**src/rtl/univ_shift_reg.sv**
```systemverilog
// -----------------------------------------------------------------------------
// univ_shift_reg
//
// Universal WIDTH-bit shift register with serial ports and a word counter.
// Modes (selected by `mode` when `en` is high):
//   2'b00 hold, 2'b01 shift right, 2'b10 shift left, 2'b11 parallel load.
// Every shift edge advances `shift_cnt`; the WIDTH-th shift wraps the counter
// and raises `word_done` for exactly one cycle, so the block can be used as a
// serializer (load + shift out) or a deserializer (shift in + watch pulse).
//
// Edge priority: clr, then en=0, then mode.
//
// Optional feature macro: USR_ROTATE_EN
//   When defined, `rot`=1 during a shift feeds the bit falling off the far end
//   back in (rotate) instead of the serial input. Counting is unaffected.
//   When undefined, `rot` is ignored.
//
// Parameters
//   WIDTH    register width in bits (2 or more)
//   RST_VAL  value of q after reset and after clr
//
// Ports
//   clk        in   1             clock, rising edge
//   rstn       in   1             asynchronous active-low reset
//   en         in   1             clock enable for mode operations
//   clr        in   1             synchronous clear (ignores en and mode)
//   mode       in   2             operation select
//   sin_r      in   1             serial input entering at MSB on shift right
//   sin_l      in   1             serial input entering at LSB on shift left
//   rot        in   1             rotate request (USR_ROTATE_EN only)
//   d          in   WIDTH         parallel load data
//   q          out  WIDTH         register contents
//   sout_r     out  1             q[0], next bit out on shift right
//   sout_l     out  1             q[WIDTH-1], next bit out on shift left
//   shift_cnt  out  clog2(WIDTH)  shifts since last load, clear or wrap
//   word_done  out  1             one-cycle pulse after the WIDTH-th shift
// -----------------------------------------------------------------------------
module univ_shift_reg #(
  parameter int               WIDTH   = 8,
  parameter logic [WIDTH-1:0] RST_VAL = '0
) (
  input  logic                       clk,
  input  logic                       rstn,
  input  logic                       en,
  input  logic                       clr,
  input  logic [1:0]                 mode,
  input  logic                       sin_r,
  input  logic                       sin_l,
  input  logic                       rot,
  input  logic [WIDTH-1:0]           d,
  output logic [WIDTH-1:0]           q,
  output logic                       sout_r,
  output logic                       sout_l,
  output logic [$clog2(WIDTH)-1:0]   shift_cnt,
  output logic                       word_done
);

  localparam int CNT_W = $clog2(WIDTH);

  localparam logic [1:0] MODE_HOLD  = 2'b00;
  localparam logic [1:0] MODE_SHR   = 2'b01;
  localparam logic [1:0] MODE_SHL   = 2'b10;
  localparam logic [1:0] MODE_LOAD  = 2'b11;

  localparam logic [CNT_W-1:0] CNT_LAST = CNT_W'(WIDTH - 1);

  logic [WIDTH-1:0] q_reg, q_next;
  logic [CNT_W-1:0] cnt_reg, cnt_next;
  logic             done_reg, done_next;

  // Bits entering the register on each shift direction.
  logic msb_in;
  logic lsb_in;

`ifdef USR_ROTATE_EN
  // Rotate re-circulates the bit leaving the opposite end.
  assign msb_in = rot ? q_reg[0]       : sin_r;
  assign lsb_in = rot ? q_reg[WIDTH-1] : sin_l;
`else
  // Rotate support is compiled out; rot is deliberately left unconnected.
  logic unused_rot;
  assign unused_rot = rot;
  assign msb_in     = sin_r;
  assign lsb_in     = sin_l;
`endif

  // Pre-computed shifted images of the register, built bit by bit.
  logic [WIDTH-1:0] shr_val;
  logic [WIDTH-1:0] shl_val;

  genvar gi;
  generate
    for (gi = 0; gi < WIDTH; gi++) begin : g_bits
      if (gi == WIDTH - 1) begin : g_shr_top
        assign shr_val[gi] = msb_in;
      end else begin : g_shr_mid
        assign shr_val[gi] = q_reg[gi+1];
      end

      if (gi == 0) begin : g_shl_bot
        assign shl_val[gi] = lsb_in;
      end else begin : g_shl_mid
        assign shl_val[gi] = q_reg[gi-1];
      end
    end
  endgenerate

  // Counter advance shared by both shift directions so that direction
  // changes mid-word keep counting toward the same word boundary.
  logic             cnt_wrap;
  logic [CNT_W-1:0] cnt_inc;

  assign cnt_wrap = (cnt_reg == CNT_LAST);
  assign cnt_inc  = cnt_wrap ? '0 : cnt_reg + CNT_W'(1);

  always_comb begin
    q_next    = q_reg;
    cnt_next  = cnt_reg;
    done_next = 1'b0;

    if (clr) begin
      // Clear beats everything, including a would-be word-completing shift.
      q_next   = RST_VAL;
      cnt_next = '0;
    end else if (en) begin
      unique case (mode)
        MODE_HOLD: begin
          q_next   = q_reg;
          cnt_next = cnt_reg;
        end
        MODE_SHR: begin
          q_next    = shr_val;
          cnt_next  = cnt_inc;
          done_next = cnt_wrap;
        end
        MODE_SHL: begin
          q_next    = shl_val;
          cnt_next  = cnt_inc;
          done_next = cnt_wrap;
        end
        MODE_LOAD: begin
          // A load starts a fresh word; no pulse even if the count was full.
          q_next   = d;
          cnt_next = '0;
        end
        default: begin
          q_next   = q_reg;
          cnt_next = cnt_reg;
        end
      endcase
    end
  end

  always_ff @(posedge clk or negedge rstn) begin
    if (!rstn) begin
      q_reg    <= RST_VAL;
      cnt_reg  <= '0;
      done_reg <= 1'b0;
    end else begin
      q_reg    <= q_next;
      cnt_reg  <= cnt_next;
      done_reg <= done_next;
    end
  end

  assign q         = q_reg;
  assign shift_cnt = cnt_reg;
  assign word_done = done_reg;

  // Serial outputs show the bit the next shift in each direction will emit.
  assign sout_r = q_reg[0];
  assign sout_l = q_reg[WIDTH-1];

endmodule

```
**config.mk**
```make
export PLATFORM = asap7
export DESIGN_NAME = univ_shift_reg
export DESIGN_NICKNAME = d
export VERILOG_FILES = /design/src/rtl/univ_shift_reg.sv
export SDC_FILE = /design/constraint.sdc
export NUM_CORES = 1
export LEC_CHECK = 0
export BUFFER_PORTS_ARGS = -buffer_cell BUFx4_ASAP7_75t_R
export CORE_MARGIN = 1.5
export CORE_UTILIZATION = 47
export CORNER = WC
export CTS_BUF_LIST = BUFx16f_ASAP7_75t_R
export CTS_CLUSTER_SIZE = 20
export DETAILED_ROUTE_END_ITERATION = 10
export PLACE_DENSITY = 0.82
export SLEW_MARGIN = 20
export SYNTH_ARGS = -nofsm -noshare
export SYNTH_HDL_FRONTEND = slang
export SYNTH_SLANG_ARGS = --single-unit
```
**constraint.sdc**
```tcl
# times in ps, capacitances in fF
create_clock -name clk -period 371 [get_ports clk]
set_input_delay 55.65 -clock clk [delete_from_list [all_inputs] [get_ports clk]]
set_output_delay 55.65 -clock clk [all_outputs]
set_load 3 [all_outputs]
```
# Word level (Yosys, flattened, before mapping)
# Cells that the tools add are included.
# word_totals
elab_cells	23
regBits	12
in_bits	17
output_inout_bits	14
# classes
add_sub_neg	1
eq_ne	5
n_mux	10
n_reduce_logical	4
# ops
cell	n
one-hot mux 8 bit (3 select lines)	1
2-to-1 mux 8 bit	2
2-to-1 mux 3 bit	3
one-hot mux 3 bit (2 select lines)	1
== test 2 bit (second input constant)	2
adder 3 x 1 -> 3 bit (second input constant)	1
== test 3 bit (second input constant)	1
2-to-1 mux 1 bit	3
== test 2 x 1 -> 1 bit (second input constant)	1
logical NOT 2 bit	1
inequality test 2 bit (second input constant)	1
AND reduction 2 bit	1
nonzero test 2 bit	1
OR reduction 2 bit	1

# Logic depth before layout (Yosys ltp)
# Gate-level depths: netlist of the first run.
# logic_depth
depth_word	5
ltp_mapped	4
mapped_depth_nobuf	3

# Worst setup path before layout of the first run
# No wires, ideal clock.
# synth_timing
kind	register to register
start	register cnt_reg[0] (netlist: shift_cnt[0])
end	register cnt_reg[2] (netlist: shift_cnt[2])
path_slack_ps	93.2
n_path_buf	0
period_less_slack_ps	277.8
setup_ps	35.4
required_ps	335.6
path_stages_with_launch	4
arrival_ps	242.4
path_cell_list	DFFASRHQNx1 > NOR2x1 > AND5x1 > AO221x2
# synth_between
elab_chain_len	5
word_cells_on_any_way	6
classes_between	1 x add/sub; 1 x eq/ne; 4 x mux
# synth_lines
element	line	rtl
start: declaration	68	logic [CNT_W-1:0] cnt_reg, cnt_next;
start signal: assignment	161	cnt_reg <= cnt_next;
adder 3 x 1 -> 3 bit or == test 3 bit (tied branches)	114, 113	
2-to-1 mux 3 bit *	114	assign cnt_inc = cnt_wrap ? '0 : cnt_reg + CNT_W'(1);
one-hot mux 3 bit (2 select lines) *	126	unique case (mode)
2-to-1 mux 3 bit *	125	end else if (en) begin
2-to-1 mux 3 bit *	121	if (clr) begin
# Every way passes the cells marked *; elsewhere a longest branch is shown, timed or not. The select of a mux whose other input is x is not followed.
# A chain may end at the register's enable or synchronous reset.

# Worst setup path after layout of the first run
# layout_timing
start	register cnt_reg[0] (netlist: shift_cnt[0])
end	output shift_cnt[0]
# layout_lines
element	line	rtl
end: declaration	54	output logic [$clog2(WIDTH)-1:0] shift_cnt,
# No word-level cell between the ends.

==> results of run 1 <==
power groups by stage:
stage / Sequential (W) / Clock, W / Combinational (W)
global placement: 0.0000202 / 0 / 0.0000182
floorplan: 0.0000201 / 0 / 0.0000114
CTS: 0.0000200 / 0.0000587 / 0.0000184
finish: 0.0000200 / 0.0000583 / 0.0000183
detailed placement: 0.0000202 / 0 / 0.0000184
global route: 0.0000200 / 0.0000593 / 0.0000193
metrics by stage:
step | worst slack [ps] | hold WS, ps | util, % | instance area (µm²)
2_1_floorplan | 93.2 | 27.4 | - | 11.8
3_3_place_gp | 73.8 | 63.8 | 68.6 | 15.3
3_5_place_dp | 73.5 | 64.4 | 68.6 | 15.3
4_1_cts | 72.6 | 14.1 | 73.1 | 16.3
5_1_grt | 68.0 | 13.8 | 73.1 | 16.3
6_report | 73.5 | 13.6 | 73.1 | 16.3
routing by layer:
| metal | vias to the layer above | track usage, % |
|---|---|---|
| M2 | 483 | 9.90 |
| M6 | 0 | 0 |
| M1 | 363 | - |
| M5 | 0 | 3.12 |
| M3 | 79 | 10.1 |
| M7 | - | 0 |
| M4 | 19 | 2.32 |
placed cells by master, fill, tap and decap left out:
cell type,n
AND4x1,1
AND3x1,2
TIEHIx1,12
INVx1,16
AND5x1,8
AO221x1,1
AO221x2,6
NOR2x2,1
OAI21x1,1
NAND2x1,1
INVx2,1
AND2x2,8
BUFx2,1
BUFx16f,3
BUFx4,29
DFFASRHQNx1,12
XOR2x1,1
MAJx2,1
AOI221x1,1
AO222x2,2
OA21x2,3
NOR2x1,3
AO21x1,8
path summary, 6_finish.rpt:
path | endpoint | slack (ps)
max in group asynchronous | q[4] | 344
setup / recovery | shift_cnt[0] | 73
min in group clk | shift_cnt[1] | 41
hold / removal | shift_cnt[0] | 14
setup reg to reg | shift_cnt[2] | 80
hold reg to reg | shift_cnt[1] | 112
area by class of cell:
class                      instances  area, µm²
fill                             114       5.99
multi-input combinational         48       5.50
sequential                        12       4.55
timing repair buffer              30       3.03
tap                               34      0.991
clock buffer                       3      0.962
inverter                          16      0.700
tie                               12      0.525
clock inverter                     1     0.0583
cell families after synthesis:
group | count (synthesis) | share of synthesized area, %
other | 1 | 0.387
buffers and inverters | 22 | 10.8
AO/OA/AOI/OAI | 22 | 24.6
XOR/XNOR | 1 | 1.55
adder cells (fa/ha/maj) | 1 | 1.16
AND/OR/NAND/NOR | 24 | 21.3
flip-flops | 12 | 40.2
critical path, delay by kind of cell, from the launching register on:
| kind | cells | cell delay [ps] |
|---|---|---|
| flip-flops | 1 | 111 |
| buffers and inverters | 2 | 82 |
==> impl_metrics.py, run 1 <==
metrics = {
    "floorplanning": {
        "fp-row-count": 17,
        "initial_utilization_pct": 50.7,
        "ios": 31,
        "die_x_um": 7.91,
        "die_y_um": 7.91,
        "core-area_um2": 22.3,
        "dieArea_um2": 62.5,
    },
    "yosys": {
        "synth_ff_type": "DFFASRHQNx1",
        "post_synth.cell_area_avg_um2": 0.136,
        "ys_types": 22,
        "ys_warn_count": 1,
        "async_flop_share_pct": 100,
        "synth_most_common_cell": "INVx1",
        "seq_area_frac_synth_pct": 40.2,
        "synth_common_cells": "INVx1, DFFASRHQNx1, AND2x2, AND5x1, AO21x1",
        "yosys-top-cells-area": "DFFASRHQNx1, AO221x2, AND5x1, AND2x2, AO21x1",
        "syn_inst": 83,
        "synth_top_area_cell": "DFFASRHQNx1",
        "synth_top_area_share_pct": 40.2,
        "synthesis.area_um2": 11.3,
        "ys_ff_latch": 12,
    },
    "global_routing": {
        "grt_usage_pct": 5.18,
        "grt_pass1_vias": 921,
        "grt_max_degree": 21,
        "grt_pass1_wl_um": 409,
        "grt_overflow": 0,
    },
    "clock_network": {
        "cts_tree": "done",
        "path_clk_slew_ps": 12,
        "h-tree-depth": 1,
        "clk_latency_ps": 48,
        "cts_hold_buffers": 0,
        "root_buffer": "BUFx16f",
        "clockBufferDepth": 2,
        "numCtsBuffers": 3,
        "cts_resized": 0,
        "cts_setup_buffers": 0,
        "cts_sinks": 12,
    },
    "power": {
        "p_sw_w": 0.0000239,
        "p_seq_share_pct": 20.7,
        "pwr-share-clk_pct": 60.3,
        "ir_worst_vdd_mv": 3.76,
        "p_int_w": 0.0000725,
        "power_frac_comb_pct": 19.0,
        "leakage_nw": 202,
        "powerDensity_nw_per_um2": 5920,
        "swShare_pct": 24.7,
        "power_w": 0.0000966,
    },
    "place": {
        "place_congestion": 0.475,
        "dpl.cell_count": 152,
        "io_buffers": 29,
        "dpl.hpwl_um": 197,
    },
    "setup_path": {
        "path_class": "reg2out",
        "reg2reg_from": "shift_cnt[0]",
        "critPathMaxFanout": 4,
        "critical_path.cell_chain": "INVx1 -> BUFx4",
        "worstSetupStartpoint": "shift_cnt[0]",
        "worst_setup_path_end_kind": "primary output",
        "arrival_ps": 242,
        "cp_data_required_time_ps": 315,
        "slowest_stage": "DFFASRHQNx1",
        "startpoint_type": "register",
        "r2r_cells": 3,
        "slowest_delay_ps": 111,
    },
    "sta": {
        "fin_setup_tns_ps": 0,
        "rsz0062_at_grt": "false",
        "worst_pin_slew_ps": 97.9,
        "slew_viol_final": 0,
        "fin_skew_ps": 1.28,
        "hold_violations": 0,
        "slew_headroom_pct": 69.4,
        "period_minus_slack_ps": 298,
        "setup-violations-final": 0,
        "period_share_pct": 80.2,
        "timing.fmax_mhz": 3360,
    },
    "routing": {
        "postRouteWirelength_um": 249,
        "wire_per_inst_um": 1.60,
        "drt-pass1-iter-count": 4,
        "drt_iter0_drc": 26,
        "highest_layer": "M5",
        "vias": 944,
        "via_per_inst": 6.05,
        "ant_nets": 0,
        "wl_m4_um": 38,
        "m2_length_um": 75,
        "m3WireLength_um": 116,
        "route.detailed.drc": 0,
    },
    "finish": {
        "final_cells": 156,
        "largest_reg_flops": 8,
        "final_nets": 140,
        "drive_gt1_share_pct": 45.1,
        "n_antenna_cell": 0,
        "syn_to_final_growth_pct": 44.2,
    },
    "run_status": {
        "status": "completed",
    },
    "worst_hold_path": {
        "hp-class": "in2async",
    },
    "flow_run": {
        "max-cap-violations": 0,
    },
}
Note: power is estimated with default switching activity, not from simulation.
==> run 2, diff against run 1 <==
--- a/config.mk
+++ b/config.mk
@@ -7,7 +7,7 @@
 export LEC_CHECK = 0
 export BUFFER_PORTS_ARGS = -buffer_cell BUFx4_ASAP7_75t_R
 export CORE_MARGIN = 1.5
-export CORE_UTILIZATION = 47
+export CORE_UTILIZATION = 45
 export CORNER = WC
 export CTS_BUF_LIST = BUFx16f_ASAP7_75t_R
 export CTS_CLUSTER_SIZE = 20
==> constraint.sdc (replaced) <==
# times in ps, capacitances in fF
create_clock -name clk -period 256 [get_ports clk]
set_input_delay 38.4 -clock clk [delete_from_list [all_inputs] [get_ports clk]]
set_output_delay 38.4 -clock clk [all_outputs]
set_load 3 [all_outputs]
==> run 2 against run 1 <==
  * The flow now finishes with violations (setup timing)
  * Total power grew 52%
  * Global-route usage increased by 0.42 points
  * Hold slack improved by 5.6 ps
  * Critical endpoint is now shift_cnt[2]
==> impl_metrics.py, run 2 (synthesis gave the netlist of run 1 again) <==
metrics = {
    "routing": {
        "via_per_inst": 5.95,
        "route.detailed.drc": 0,
        "ant_nets": 0,
        "m2_length_um": 101,
        "drt_iter0_drc": 19,
        "postRouteWirelength_um": 288,
        "drt-pass1-iter-count": 4,
        "vias": 1065,
        "wl_m4_um": 36,
        "wire_per_inst_um": 1.61,
        "m3WireLength_um": 132,
    },
    "clock_network": {
        "path_clk_slew_ps": 12,
        "cts_tree": "done",
        "root_buffer": "BUFx16f",
        "h-tree-depth": 1,
        "cts_sinks": 12,
        "numCtsBuffers": 3,
        "clk_latency_ps": 48,
        "clockBufferDepth": 2,
    },
    "run_status": {
        "status": "finished with violations",
        "failed_checks": "setup timing",
    },
    "global_routing": {
        "grt_overflow": 0,
        "grt_pass1_wl_um": 477,
        "grt_max_degree": 13,
        "grt_pass1_vias": 994,
        "grt_usage_pct": 5.60,
    },
    "power": {
        "powerDensity_nw_per_um2": 7800,
        "ir_worst_vdd_mv": 6.10,
        "leakage_nw": 265,
    },
    "sta": {
        "slew_viol_final": 0,
        "worst_pin_slew_ps": 98.5,
        "fin_skew_ps": 1.18,
        "period_minus_slack_ps": 278,
        "period_share_pct": 108,
        "fin_setup_tns_ps": -59.3,
        "timing.fmax_mhz": 3600,
        "rsz0062_at_grt": "true",
        "setup-violations-final": 4,
        "slew_headroom_pct": 69.2,
        "hold_violations": 0,
        "setup_slack_ps": -21.5,
    },
    "setup_path": {
        "path_class": "reg2reg",
        "cp_data_required_time_ps": 273,
        "slowest_stage": "DFFASRHQNx1",
        "reg2reg_slack_ps": -22,
        "arrival_ps": 294,
        "startpoint_type": "register",
        "worst_setup_path_end_kind": "register",
        "slowest_delay_ps": 95,
        "critical_path.cell_chain": "BUFx3 -> NOR2x2 -> AND5x1 -> AO221x2",
        "critPathMaxFanout": 3,
    },
    "place": {
        "detailed_place.area_um2": 16.5,
        "place_congestion": 0.473,
        "dpl.hpwl_um": 208,
        "dpl.cell_count": 166,
        "io_buffers": 29,
    },
    "floorplanning": {
        "initial_utilization_pct": 46.9,
        "core-area_um2": 24.1,
        "die_x_um": 8.01,
        "die_y_um": 8.01,
        "dieArea_um2": 64.2,
        "ios": 31,
        "fp-row-count": 18,
    },
    "finish": {
        "syn_to_final_growth_pct": 66.9,
        "final_nets": 161,
        "final_common_cell": "BUFx4",
        "final_cells": 179,
        "drive_gt1_share_pct": 58.7,
        "n_antenna_cell": 0,
        "finalInstanceArea_um2": 18.9,
        "final_cell_mix": "BUFx4, DFFASRHQNx1, TIEHIx1",
        "largest_reg_flops": 8,
    },
    "flow_run": {
        "max-cap-violations": 0,
    },
    "worst_hold_path": {
        "hp-class": "in2async",
    },
}
-- run 2: power breakdown --
part	switching [W]	internal [W]
sequential	0.000000814	0.0000280
combinational	0.0000157	0.0000183
clock	0.0000201	0.0000639
total	0.0000367	0.000110
-- run 2: metal layers --
layer / up-vias / track usage, % / share of wire (%)
M5: 0 / 3.02 / 5.9
M1: 404 / - / -
M3: 83 / 10.4 / 46
M4: 18 / 1.98 / 13
M7: - / 0 / 0
M6: 0 / 0 / 0
M2: 560 / 12.1 / 35
-- run 2: per-stage QoR --
stage	utilization, %	power (W)	hold WS (ps)	setup slack (ps)
detailed placement	68.2	0.0000591	47.1	-3.49
CTS	76.1	0.000146	19.3	-17.1
global route	78.2	0.000150	22.2	-26.8
global placement	68.2	0.0000588	46.8	-0.457
floorplan	-	0.0000457	10.2	-21.2
finish	78.2	0.000147	19.2	-21.5
-- run 2: worst max-delay path: cells and delay by family (launching register included) --
kind | cells | cell delay, ps
AOI/OAI and AO/OA | 1 | 33
buffers and inverters | 1 | 41
DFF | 1 | 95
and+or+nand+nor | 2 | 76
-- run 2: final cells by class --
type | count | area (µm²)
clock buffers | 3 | 0.962
multi-input cells | 48 | 5.73
fillers | 127 | 5.26
clock inverters | 1 | 0.0583
inverters | 16 | 0.802
tie cells | 12 | 0.525
repair buffers | 51 | 5.21
well taps | 36 | 1.05
flip-flops and latches | 12 | 4.55
-- run 2: timing repair --
item                                    in CTS  in global routing
hold buffers                                 1                  0
gates resized for setup                     17                 11
setup buffers                                6                  2
pin swaps                                    1                  2
endpoints found under the setup margin       6                 15
hold endpoints to repair                    12                  0
-- run 2: path summary, 6_finish.rpt --
check,start,to,depth (start not counted)
worst min-delay path,rstn,q[4],2
max in group asynchronous,rstn,shift_cnt[1],2
worst min register to register,shift_cnt[2],word_done,2
worst max-delay path,shift_cnt[0],shift_cnt[2],4
worst max register to register,shift_cnt[0],shift_cnt[2],4
min in group clk,clr,shift_cnt[1],3
